==> config.mk <==
export PLATFORM = asap7
export DESIGN_NAME = mult_unit
export DESIGN_NICKNAME = d
export VERILOG_FILES = /design/src/rtl/mult_pkg.sv /design/src/rtl/adder_n.sv /design/src/rtl/mult_unit.sv
export SDC_FILE = /design/constraint.sdc
export NUM_CORES = 1
export LEC_CHECK = 0
export BUFFER_PORTS_ARGS = -buffer_cell BUFx2_ASAP7_75t_R
export CAP_MARGIN = 10
export CORE_MARGIN = 1
export CORE_UTILIZATION = 40
export CORNER = BC
export DETAILED_ROUTE_END_ITERATION = 8
export SLEW_MARGIN = 20
export SYNTH_ARGS = -nofsm -noshare
export SYNTH_HDL_FRONTEND = slang
export SYNTH_SLANG_ARGS = --single-unit
export TNS_END_PERCENT = 1
==> constraint.sdc <==
# times in ps, capacitances in fF
create_clock -name clk -period 1253 [get_ports clk]
set_input_delay 125.3 -clock clk [delete_from_list [all_inputs] [get_ports clk]]
set_output_delay 125.3 -clock clk [all_outputs]
set_load 10 [all_outputs]
==> src/rtl/mult_pkg.sv <==
// Shared definitions for the sequential shift-add multiplier: state encoding
// and the default operand width.
package mult_pkg;

    localparam int MULT_WIDTH = 32;

    typedef enum logic [1:0] {
        IDLE = 2'd0,
        RUN  = 2'd1,
        SIGN = 2'd2,
        DONE = 2'd3
    } mult_state_e;

endpackage

==> src/rtl/adder_n.sv <==
// Plain WIDTH-bit adder with carry-out, used for the partial-product add.
module adder_n #(
    parameter int WIDTH = 32
) (
    input  logic [WIDTH-1:0] a_i,
    input  logic [WIDTH-1:0] b_i,
    output logic [WIDTH-1:0] sum_o,
    output logic             cout_o
);

    assign {cout_o, sum_o} = {1'b0, a_i} + {1'b0, b_i};

endmodule

==> src/rtl/mult_unit.sv <==
// MIPS-style MULT/MULTU: magnitudes are multiplied by WIDTH shift-add steps,
// then the sign is applied in one extra cycle before hi/lo are updated.
module mult_unit
    import mult_pkg::*;
#(
    parameter int WIDTH = MULT_WIDTH
) (
    input  logic              clk,
    input  logic              rst_n,
    input  logic              start,
    input  logic              is_signed,
    input  logic [WIDTH-1:0]  a,
    input  logic [WIDTH-1:0]  b,
    input  logic              clear,
    output logic              busy,
    output logic              done,
    output logic [WIDTH-1:0]  hi,
    output logic [WIDTH-1:0]  lo,
    output mult_state_e       dbg_state
);

    mult_state_e        state_q;
    logic [WIDTH-1:0]   cnt_q;
    logic [WIDTH-1:0]   mcand_q;
    logic [2*WIDTH-1:0] acc_q;
    logic               neg_q;
    logic [WIDTH-1:0]   hi_q;
    logic [WIDTH-1:0]   lo_q;

    logic [WIDTH-1:0]   a_abs_d;
    logic [WIDTH-1:0]   b_abs_d;
    logic               neg_d;
    logic [WIDTH-1:0]   add_b_w;
    logic [WIDTH-1:0]   add_sum_w;
    logic               add_co_w;
    logic [2*WIDTH-1:0] acc_d;
    logic [2*WIDTH-1:0] result_d;

    // Signed operands are reduced to magnitudes; 0x80..0 maps to 2^(WIDTH-1).
    assign a_abs_d = (is_signed && a[WIDTH-1]) ? ('0 - a) : a;
    assign b_abs_d = (is_signed && b[WIDTH-1]) ? ('0 - b) : b;
    assign neg_d   = is_signed & (a[WIDTH-1] ^ b[WIDTH-1]);

    assign add_b_w = acc_q[0] ? mcand_q : '0;

    adder_n #(.WIDTH(WIDTH)) u_pp_add (
        .a_i    (acc_q[2*WIDTH-1:WIDTH]),
        .b_i    (add_b_w),
        .sum_o  (add_sum_w),
        .cout_o (add_co_w)
    );

    // The carry re-enters at the top as {carry,acc} shifts right by one.
    assign acc_d    = {add_co_w, add_sum_w, acc_q[WIDTH-1:1]};
    assign result_d = neg_q ? ('0 - acc_q) : acc_q;

    always_ff @(posedge clk or negedge rst_n) begin
        if (!rst_n) begin
            state_q <= IDLE;
            cnt_q   <= '0;
            mcand_q <= '0;
            acc_q   <= '0;
            neg_q   <= 1'b0;
            hi_q    <= '0;
            lo_q    <= '0;
        end else if (clear) begin
            state_q <= IDLE;
            cnt_q   <= '0;
        end else begin
            case (state_q)
                IDLE, DONE: begin
                    if (start) begin
                        mcand_q <= a_abs_d;
                        acc_q   <= {{WIDTH{1'b0}}, b_abs_d};
                        neg_q   <= neg_d;
                        cnt_q   <= '0;
                        state_q <= RUN;
                    end else begin
                        state_q <= IDLE;
                    end
                end
                RUN: begin
                    acc_q <= acc_d;
                    if (cnt_q == WIDTH'(WIDTH - 1)) begin
                        cnt_q   <= '0;
                        state_q <= SIGN;
                    end else begin
                        cnt_q <= cnt_q + WIDTH'(1);
                    end
                end
                SIGN: begin
                    hi_q    <= result_d[2*WIDTH-1:WIDTH];
                    lo_q    <= result_d[WIDTH-1:0];
                    state_q <= DONE;
                end
                default: state_q <= IDLE;
            endcase
        end
    end

    assign busy      = (state_q == RUN) || (state_q == SIGN);
    assign done      = (state_q == DONE);
    assign hi        = hi_q;
    assign lo        = lo_q;
    assign dbg_state = state_q;

endmodule

# After elaboration in Yosys (flattened, before gate mapping)
# Cells that the tools add are included.
op_classes:
  addsub: 5
  n_eq_ne: 7
  n_mux: 14
  bitwise_logic: 3
  reduce_logical: 11
op_table:
  columns: ["cell", "n"]
  rows:
  - ["$mux W32", 6]
  - ["$mux W64", 2]
  - ["$pmux W64 S2", 1]
  - ["$pmux W32 S2", 1]
  - ["$sub A1 B32 Y32 const A", 2]
  - ["$sub A1 B64 Y64 const A", 1]
  - ["$add A32 B32 Y33", 1]
  - ["$add A32 B1 Y32 const B", 1]
  - ["$eq A32 B5 Y1 const B", 1]
  - ["$ne A3 B3 Y1 const B", 2]
  - ["$pmux W2 S3", 1]
  - ["$reduce_and A3 Y1", 2]
  - ["$eq A2 B2 Y1 const B", 2]
  - ["$mux W2", 2]
  - ["$reduce_and A2 Y1", 2]
  - ["$reduce_bool A3 Y1", 1]
  - ["$eq A2 B1 Y1 const B", 1]
  - ["$logic_and A1 B1 Y1", 2]
  - ["$logic_not A2 Y1", 1]
  - ["$ne A2 B2 Y1 const B", 1]
  - ["$reduce_bool A2 Y1", 1]
  - ["$reduce_or A2 Y1", 1]
  - ["$and A1 B1 Y1", 1]
  - ["$logic_or A1 B1 Y1", 1]
  - ["other kinds (3)", 3]
totals:
  reg_bits: 195
  input_bits: 69
  output_inout_bits: 68
  elab_cells: 47

# Longest topological paths before layout
# Gate-level depths: netlist of run 1.
depth:
  ltp_word: 4
  depth_mapped: 15
  mapped_depth_nobuf: 11

# Modules after synthesis
# From an unflattened synthesis of run 1, not the netlist that was laid out.
hier_totals:
  hier_cells: 1616
  hier_area_um2: 221.033
by_module_without_submodules:
  columns: ["mod", "instances", "cells_each", "area_each_um2", "seq_area_each_um2"]
  rows:
  - ["mult_unit", 1, 1317, 185.939, 73.921]
  - ["adder_n", 1, 299, 35.094, 0.000]

# Worst setup path after synthesis of run 1
# OpenSTA, ideal clock, no wires.
synth_path:
  path_kind: "register to register"
  from: "register acc_q[0]"
  to: "register acc_q[53]"
  setup_time_ps: 15.8
  arrival_ps: 404.4
  required_ps: 1237.2
  path_slack_ps: 832.9
  stages_incl_launch_ff: 16
  n_path_buf: 4
  synth_period_minus_slack_ps: 420.1
  cell_sequence: "DFFASRHQNx1 BUFx2 BUFx2 BUFx2 BUFx2 OR3x1 INVx1 FAx1 NOR3x1 AO221x1 AO21x1 AO31x2 AO222x2 AO21x1 XNOR2x2 OAI22x1"
synth_via:
  elab_chain_len: 3
synth_lines:
  columns: ["item", "line", "rtl"]
  rows:
  - ["from (decl)", "mult_unit.sv:25", "logic [2*WIDTH-1:0] acc_q;"]
  - ["from (signal assigned)", "mult_unit.sv:74", "acc_q <= {{WIDTH{1'b0}}, b_abs_d};"]
  - ["$mux W32", "mult_unit.sv:44", "assign add_b_w = acc_q[0] ? mcand_q : '0;"]
  - ["$add A32 B32 Y33", "adder_n.sv:11", "assign {cout_o, sum_o} = {1'b0, a_i} + {1'b0, b_i};"]
  - ["$pmux W64 S2", "mult_unit.sv:70", "case (state_q)"]
# No other way between the ends.
# A chain may end at the register's enable or synchronous reset.

# Worst setup path after layout of run 1
layout_path:
  from: "register acc_q[0]"
  to: "register acc_q[60]"
# Same word-level chain as after synthesis.

==> reports/metrics.yaml, run 1 <==
post-cts-setup-buffer-count: 0
hold_start: "cnt_q[7]"
worstSetupPathType: "register to register"
netlist_instances: 1604
yosys_warnings: 1
cp_cell_sequence: "BUFx3 -> OR3x1 -> AND2x2 -> AO32x1 -> AO21x1 -> AO21x1 -> OR4x1 -> OA211x2 -> NAND3x1"
clk_latency_ps: 70
clkTransAtPathRegs_ps: 12
boundaryPins: 137
powerDensity_mw_per_mm2: 7840
synth_fa_ha_area_frac: 0.0112
fin_crit_sh: 0.327
hold_path.class: "register to register"
drt_iter0_drc: 388
crit_buf_inv: 1
cts.path.max_buffers: 2
diodes: 0
rr_endpoint: "acc_q[60]"
nNetsFinal: 1908
area_growth_pct: 10.8
cp_slowest_cell: "DFFASRHQNx1"
vdd.ir_drop.worst_mv: 1.93
final_util: 0.451
place_ws_ps: 853
timing.fmax_mhz: 2440
rr_startpoint: "acc_q[0]"
dpl.cell_count: 1989
critPathMaxFanout: 49
whs_ps: 47.2
design_area_sq_um: 240
setup-tns-final_ps: 0
tightest_slew_ps: 249
async_flop_share: 1.00
nFillCells: 2765
start_util: 0.407
worst_path_largest_cell_delay_ps: 113
crit_required_ps: 1304
fin_crit_ps: 409
synth-xor-area-share: 0.121
fp.dieH_um: 25.3
regToRegSetupSlack_ps: 844
die_x_um: 25.3
grt_pass1_wl_mm: 7.40
fin_skew_ps: 12.8
synth_seq_cells: 195
path_common_cell: "AO21x1"
worst_slack_ps: 844
yosys.area_share.simple: 0.238
slew-limit-headroom: 0.222
grt_pass1_vias: 13654
top_usage_layer: "M2"
status: "complete, no violations"
rows: 85
netlist_area_sq_um: 217
place_hpwl_mm: 3.69
avgViaCountPerCell: 7.75
instances_no_fill: 2021
grtUsageTotal: 0.0905
design.die.area_sq_um: 640
max_cap_viol_count: 0
path_delay_family: "flip-flops"
seq_area_frac_synth: 0.341
detail-route-antenna-nets: 0
syn_area_per_cell_sq_um: 0.135
route.vias.total: 15664
rsz0062_at_grt: "false"
post_cts_resized: 0
io_buffer_count: 136
numCtsBuffers: 17
first_pass_iters: 4
use_m4: 0.0292
cp.arrival_ps: 461
hold_depth: 1
grt_max_degree: 73
grt_use_m2: 0.242
cts_root_buf: "BUFx8"
synth_compound_area_frac: 0.225
hold_viol_final: 0
m3_usage: 0.157
core_sq_um: 533
synth_ff_type: "DFFASRHQNx1"
rr_worst_depth: 9
gr-total-overflow: 0
route.detailed.wl_per_inst_um: 2.38
synth_comb_area_leader: "simple AND/OR/NAND/NOR gates"
cts_tree: "built"
final_cell_mix: "195 x DFFASRHQNx1, 195 x TIEHIx1, 135 x BUFx2"
gp_congestion: 0.603
htree_levels: 4
whs_endpoint: "cnt_q[7]"
final_max_slew_viol_count: 0
hold_buffers: 0
setup_viol: 0
cts.sinks: 195
drc: 0
drt-total-wl_mm: 4.81
placed_area_sq_um: 232
total_power_mw: 1.89
synth_cell_type_count: 44
crit_path_end_kind: "register"
cp-start-kind: "register"
drive_above_1_share: 0.353
power.leakage_nw: 133
## area by class of cell
cell class | count | area, sq um | area share
multi-input combinational | 1177 | 129 | 0.538
sequential | 195 | 73.9 | 0.307
timing repair buffer | 145 | 10.8 | 0.0449
tie | 195 | 8.53 | 0.0355
clock buffer | 19 | 5.72 | 0.0238
tap | 170 | 4.96 | 0.0206
inverter | 107 | 4.68 | 0.0195
clock inverter | 13 | 2.60 | 0.0108
## layer usage
metal,vias to the layer above,routed length (um)
M7,-,7
M6,2,0
M5,2,99
M4,103,466
M3,921,2090
M2,8744,2150
M1,5892,-
## cells in the mapped netlist, types with 38 or more instances
| library cell | n | share of area |
|---|---|---|
| AND2x2 | 112 | 0.045 |
| AND3x1 | 78 | 0.031 |
| AND4x1 | 49 | 0.023 |
| AO21x1 | 130 | 0.052 |
| AOI21x1 | 38 | 0.020 |
| BUFx2 | 121 | 0.041 |
| DFFASRHQNx1 | 195 | 0.34 |
| INVx1 | 107 | 0.022 |
| NAND2x1 | 91 | 0.037 |
| OA21x2 | 91 | 0.043 |
| OAI21x1 | 50 | 0.027 |
| OR3x1 | 99 | 0.040 |
| XNOR2x2 | 94 | 0.069 |
| XOR2x2 | 67 | 0.050 |
## worst max-delay path by stage
stage / from / slack, ps / to / depth (start not counted)
finish: acc_q[0] / 844 / acc_q[60] / 9
global route: acc_q[0] / 839 / acc_q[60] / 9
CTS: acc_q[0] / 848 / acc_q[60] / 9
detailed placement: acc_q[0] / 853 / acc_q[60] / 9
global placement: acc_q[0] / 856 / acc_q[53] / 8
floorplan: acc_q[0] / 833 / acc_q[53] / 15
## power by group
part	internal, mW	leakage [nW]	switching [mW]
Clock	0.140	6.82	0.108
Combinational	0.558	104	0.571
Sequential	0.349	22.2	0.161
## cell families (layout without fill, tap and decap cells)
family,Yosys count,after routing
simple gates,558,558
fa+ha+maj,18,18
compound gates,437,437
other cells,1,195
buf+inv,231,284
xor+xnor,164,164
flops,195,195
## flip-flops by register name, summed over array words and instances, names as in the netlist
register and count:
dbg_state 2, hi 32, neg_q 1, mcand_q 32
acc_q 64, lo 32, cnt_q 32
Note: power is estimated with default switching activity, not from simulation.
==> inputs of run 2 (changes only) <==
==> constraint.sdc (replaced) <==
# times in ps, capacitances in fF
create_clock -name clk -period 406 [get_ports clk]
set_input_delay 40.6 -clock clk [delete_from_list [all_inputs] [get_ports clk]]
set_output_delay 40.6 -clock clk [all_outputs]
set_load 10 [all_outputs]
==> reports/metrics.yaml, run 2 (same netlist as run 1, synthesis figures left out) <==
clk_latency_ps: 64
hold_viol_final: 0
cp-start-kind: "register"
setup-tns-final_ps: 0
rsz0062_at_grt: "false"
die_x_um: 25.3
power.leakage_nw: 135
diodes: 0
setup_viol: 0
place_ws_ps: 64.9
powerDensity_mw_per_mm2: 24200
drc: 0
regMostFlops: "acc_q"
drive_above_1_share: 0.358
fin_skew_ps: 6.89
grt_pass1_wl_mm: 7.59
numCtsBuffers: 17
rr_startpoint: "acc_q[0]"
clkTransAtPathRegs_ps: 12
cts.sinks: 195
rows: 85
start_util: 0.407
final_max_slew_viol_count: 0
io_buffer_count: 136
cts_tree: "built"
detail-route-antenna-nets: 0
route.vias.total: 15770
fp.dieH_um: 25.3
m4_length_um: 447
crit_required_ps: 453
grt_max_degree: 76
worst_path_largest_cell_delay_ps: 74
fin_crit_ps: 373
largest_register_ffs: 64
area_growth_pct: 11.2
rr_endpoint: "acc_q[60]"
core_sq_um: 533
crit_path_end_kind: "register"
design.die.area_sq_um: 640
cp_cell_sequence: "BUFx6f -> OR3x1 -> AND2x2 -> AO32x1 -> AO21x1 -> AO21x1 -> OR4x1 -> OA211x2 -> NAND3x1"
crit_buf_inv: 1
max_cap_viol_count: 0
path_common_cell: "AO21x1"
fin_crit_sh: 0.918
wl_m2_mm: 2.12
avgViaCountPerCell: 7.75
first_pass_iters: 5
slew-limit-headroom: 0.359
final_util: 0.453
cp.arrival_ps: 420
tightest_slew_ps: 205
status: "complete, no violations"
vdd.ir_drop.worst_mv: 6.77
htree_levels: 4
grtUsageTotal: 0.0928
place_hpwl_mm: 3.79
cp_slowest_cell: "DFFASRHQNx1"
regToRegSetupSlack_ps: 33
wl_m3_mm: 2.23
boundaryPins: 137
critPathMaxFanout: 67
gr-total-overflow: 0
cts.path.max_buffers: 2
nNetsFinal: 1924
path_delay_family: "simple AND/OR/NAND/NOR gates"
drt_iter0_drc: 382
route.detailed.wl_per_inst_um: 2.40
final_cell_mix: "195 x DFFASRHQNx1, 195 x TIEHIx1, 141 x BUFx2"
worstSetupPathType: "register to register"
worst_slack_ps: 33.2
timing.fmax_mhz: 2680
hold_path.class: "primary input to asynchronous set/reset pin"
drt-total-wl_mm: 4.89
cts_root_buf: "BUFx8"
rr_worst_depth: 9
grt_pass1_vias: 13946
gp_congestion: 0.567
==> run 2: changes by cell type in the layout (fill, tap and decap cells not counted), sizes merged <==
cell	previous run	this run
BUF	164	184
CKINVDC	6	1
==> run 2: through the flow <==
stage	hold slack, ps	total power, mW	area [sq um]	cells
final	3.56	5.85	241	2036
after global routing	3.36	6.05	241	2036
after CTS	0.633	5.86	241	2036
after detailed placement	45.3	5.07	233	1999
after global placement	45.1	5.05	233	1999
after floorplan	23.7	4.64	226	1798
==> run 2: worst max-delay path by stage <==
stage | startpoint | slack [ps] | cells after the start | to
floorplan | acc_q[0] | 2 | 15 | acc_q[53]
global placement | acc_q[0] | 69 | 11 | acc_q[53]
detailed placement | acc_q[0] | 65 | 11 | acc_q[53]
CTS | acc_q[0] | 63 | 11 | acc_q[53]
global route | acc_q[0] | 44 | 9 | acc_q[57]
finish | acc_q[0] | 33 | 9 | acc_q[60]
==> run 2: cell type report <==
cell class                 instances  area (sq um)
fill                            2734           291
multi-input combinational       1177           129
sequential                       195          73.9
timing repair buffer             161          12.6
tie                              195          8.53
clock buffer                      23          6.59
tap                              170          4.96
inverter                         107          4.68
clock inverter                     8         0.948
==> run 2: report_power, final <==
| part | internal (mW) | total [mW] | switching, mW |
|---|---|---|---|
| registers | 1.08 | 1.55 | 0.470 |
| logic | 1.72 | 3.52 | 1.81 |
| clock network | 0.478 | 0.787 | 0.309 |
==> run 2: timing repair <==
action	4_1_cts	5_1_grt
gates resized for setup	0	0
setup buffers	0	0
hold buffers	6	0
hold endpoints to repair	11	0
==> run 2: metal layers <==
layer  global-route usage  vias to the layer above  share of wire
M1                      -                     5923              -
M2                  0.240                     8925           0.43
M3                  0.169                      828           0.45
M4                 0.0277                       94          0.091
M5                 0.0204                        0          0.020
M6                      0                        0              0
M7                      0                        -              0
==> inputs of run 3 (changes only) <==
--- a/config.mk
+++ b/config.mk
@@ -11,6 +11,7 @@
 export CORE_UTILIZATION = 40
 export CORNER = BC
 export DETAILED_ROUTE_END_ITERATION = 8
+export REMOVE_ABC_BUFFERS = 1
 export SLEW_MARGIN = 20
 export SYNTH_ARGS = -nofsm -noshare
 export SYNTH_HDL_FRONTEND = slang
==> reports/metrics.yaml, run 3 (same netlist as run 1, synthesis figures left out) <==
rr_startpoint: "acc_q[0]"
detail-route-antenna-nets: 0
cts_tree: "built"
post_cts_resized: 0
instances_no_fill: 2036
cp_cell_sequence: "BUFx6f -> OR3x1 -> AND2x2 -> AO32x1 -> AO21x1 -> AO21x1 -> OR4x1 -> OA211x2 -> NAND3x1"
cp_slowest_cell: "DFFASRHQNx1"
htree_levels: 4
die_x_um: 25.3
place_hpwl_mm: 3.76
area_growth_pct: 10.9
hold_path.class: "primary input to asynchronous set/reset pin"
final_util: 0.452
regToRegSetupSlack_ps: 49
fin_skew_ps: 6.81
cp-start-kind: "register"
first_pass_iters: 4
grt_pass1_vias: 14097
io_buffer_count: 136
drt_iter0_drc: 332
status: "complete, no violations"
path_common_cell: "AO21x1"
fp.dieH_um: 25.3
worst_path_largest_cell_delay_ps: 52
grtUsageTotal: 0.0945
drt-total-wl_mm: 5.04
fin_crit_sh: 0.879
rr_endpoint: "acc_q[60]"
setup-tns-final_ps: 0
powerDensity_mw_per_mm2: 24200
clk_latency_ps: 64
design.die.area_sq_um: 640
boundaryPins: 137
grt_pass1_wl_mm: 7.79
timing.fmax_mhz: 2800
final_max_slew_viol_count: 0
rr_worst_depth: 9
cts.sinks: 195
crit_required_ps: 452
setup_viol: 0
numCtsBuffers: 17
start_util: 0.407
route.vias.total: 16055
gr-total-overflow: 0
worstSetupPathType: "register to register"
drc: 0
core_sq_um: 533
wl_m3_mm: 2.42
critPathMaxFanout: 67
wl_m2_mm: 2.10
max_cap_viol_count: 0
hold_viol_final: 0
rsz0062_at_grt: "false"
final_cell_mix: "195 x DFFASRHQNx1, 195 x TIEHIx1, 143 x BUFx2"
cp.arrival_ps: 403
fin_crit_ps: 357
crit_buf_inv: 1
gp_congestion: 0.584
cts.path.max_buffers: 2
m4_length_um: 409
diodes: 0
cts_root_buf: "BUFx8"
clkTransAtPathRegs_ps: 13
nNetsFinal: 1923
drive_above_1_share: 0.358
rows: 85
power.leakage_nw: 135
regMostFlops: "acc_q"
largest_register_ffs: 64
vdd.ir_drop.worst_mv: 6.34
dpl.cell_count: 1999
grt_max_degree: 68
crit_path_end_kind: "register"
route.detailed.wl_per_inst_um: 2.48
path_delay_family: "simple AND/OR/NAND/NOR gates"
avgViaCountPerCell: 7.89
slew-limit-headroom: 0.289
tightest_slew_ps: 227
[run 3: cell types whose count changed in the layout (fill, tap and decap cells not counted), sizes merged]
cell	delta
BUF	+2
CKINVDC	-1
INV	-1
[run 3: area by class of cell]
type	count	area (sq um)
fill	2783	292
multi-input combinational	1177	129
sequential	195	73.9
timing repair buffer	160	12.3
tie	195	8.53
clock buffer	26	6.63
tap	170	4.96
inverter	107	4.68
clock inverter	6	0.496
[run 3: worst max-delay path by stage]
stage | depth (start not counted) | slack [ps] | from | endpoint
floorplan | 8 | -102 | acc_q[0] | acc_q[53]
global placement | 11 | 76 | acc_q[32] | acc_q[53]
detailed placement | 11 | 72 | acc_q[32] | acc_q[53]
CTS | 11 | 68 | acc_q[32] | acc_q[53]
global route | 11 | 54 | acc_q[32] | acc_q[53]
finish | 9 | 49 | acc_q[0] | acc_q[60]
[run 3: through the flow]
stage / cell area, sq um / total power, mW / hold WS, ps / setup WS [ps]
floorplan: 216 / 4.59 / 23.7 / -102
global placement: 233 / 5.04 / 45.5 / 75.6
detailed placement: 233 / 5.06 / 45.4 / 71.9
CTS: 241 / 5.83 / 3.48 / 67.8
global route: 241 / 6.01 / 6.25 / 53.7
finish: 241 / 5.83 / 7.40 / 49.2
[run 3: timing repair]
action                                 CTS  global route
endpoints found under the hold margin    8             0
setup buffers                            0             0
hold buffers                             5             0
[run 3: where the power goes]
group          internal [mW]  leakage (nW)  total [mW]  switching (mW)
clock network          0.465          6.85       0.768           0.303
logic                   1.72           106        3.53            1.81
registers               1.08          22.2        1.53           0.460
total                   3.26           135        5.83            2.57
[run 3: metal layers]
metal	share of wire	GRT usage
M2	0.42	0.236
M4	0.081	0.0193
M5	0.024	0.0226
M3	0.48	0.184
M6	0	0
M7	0	0
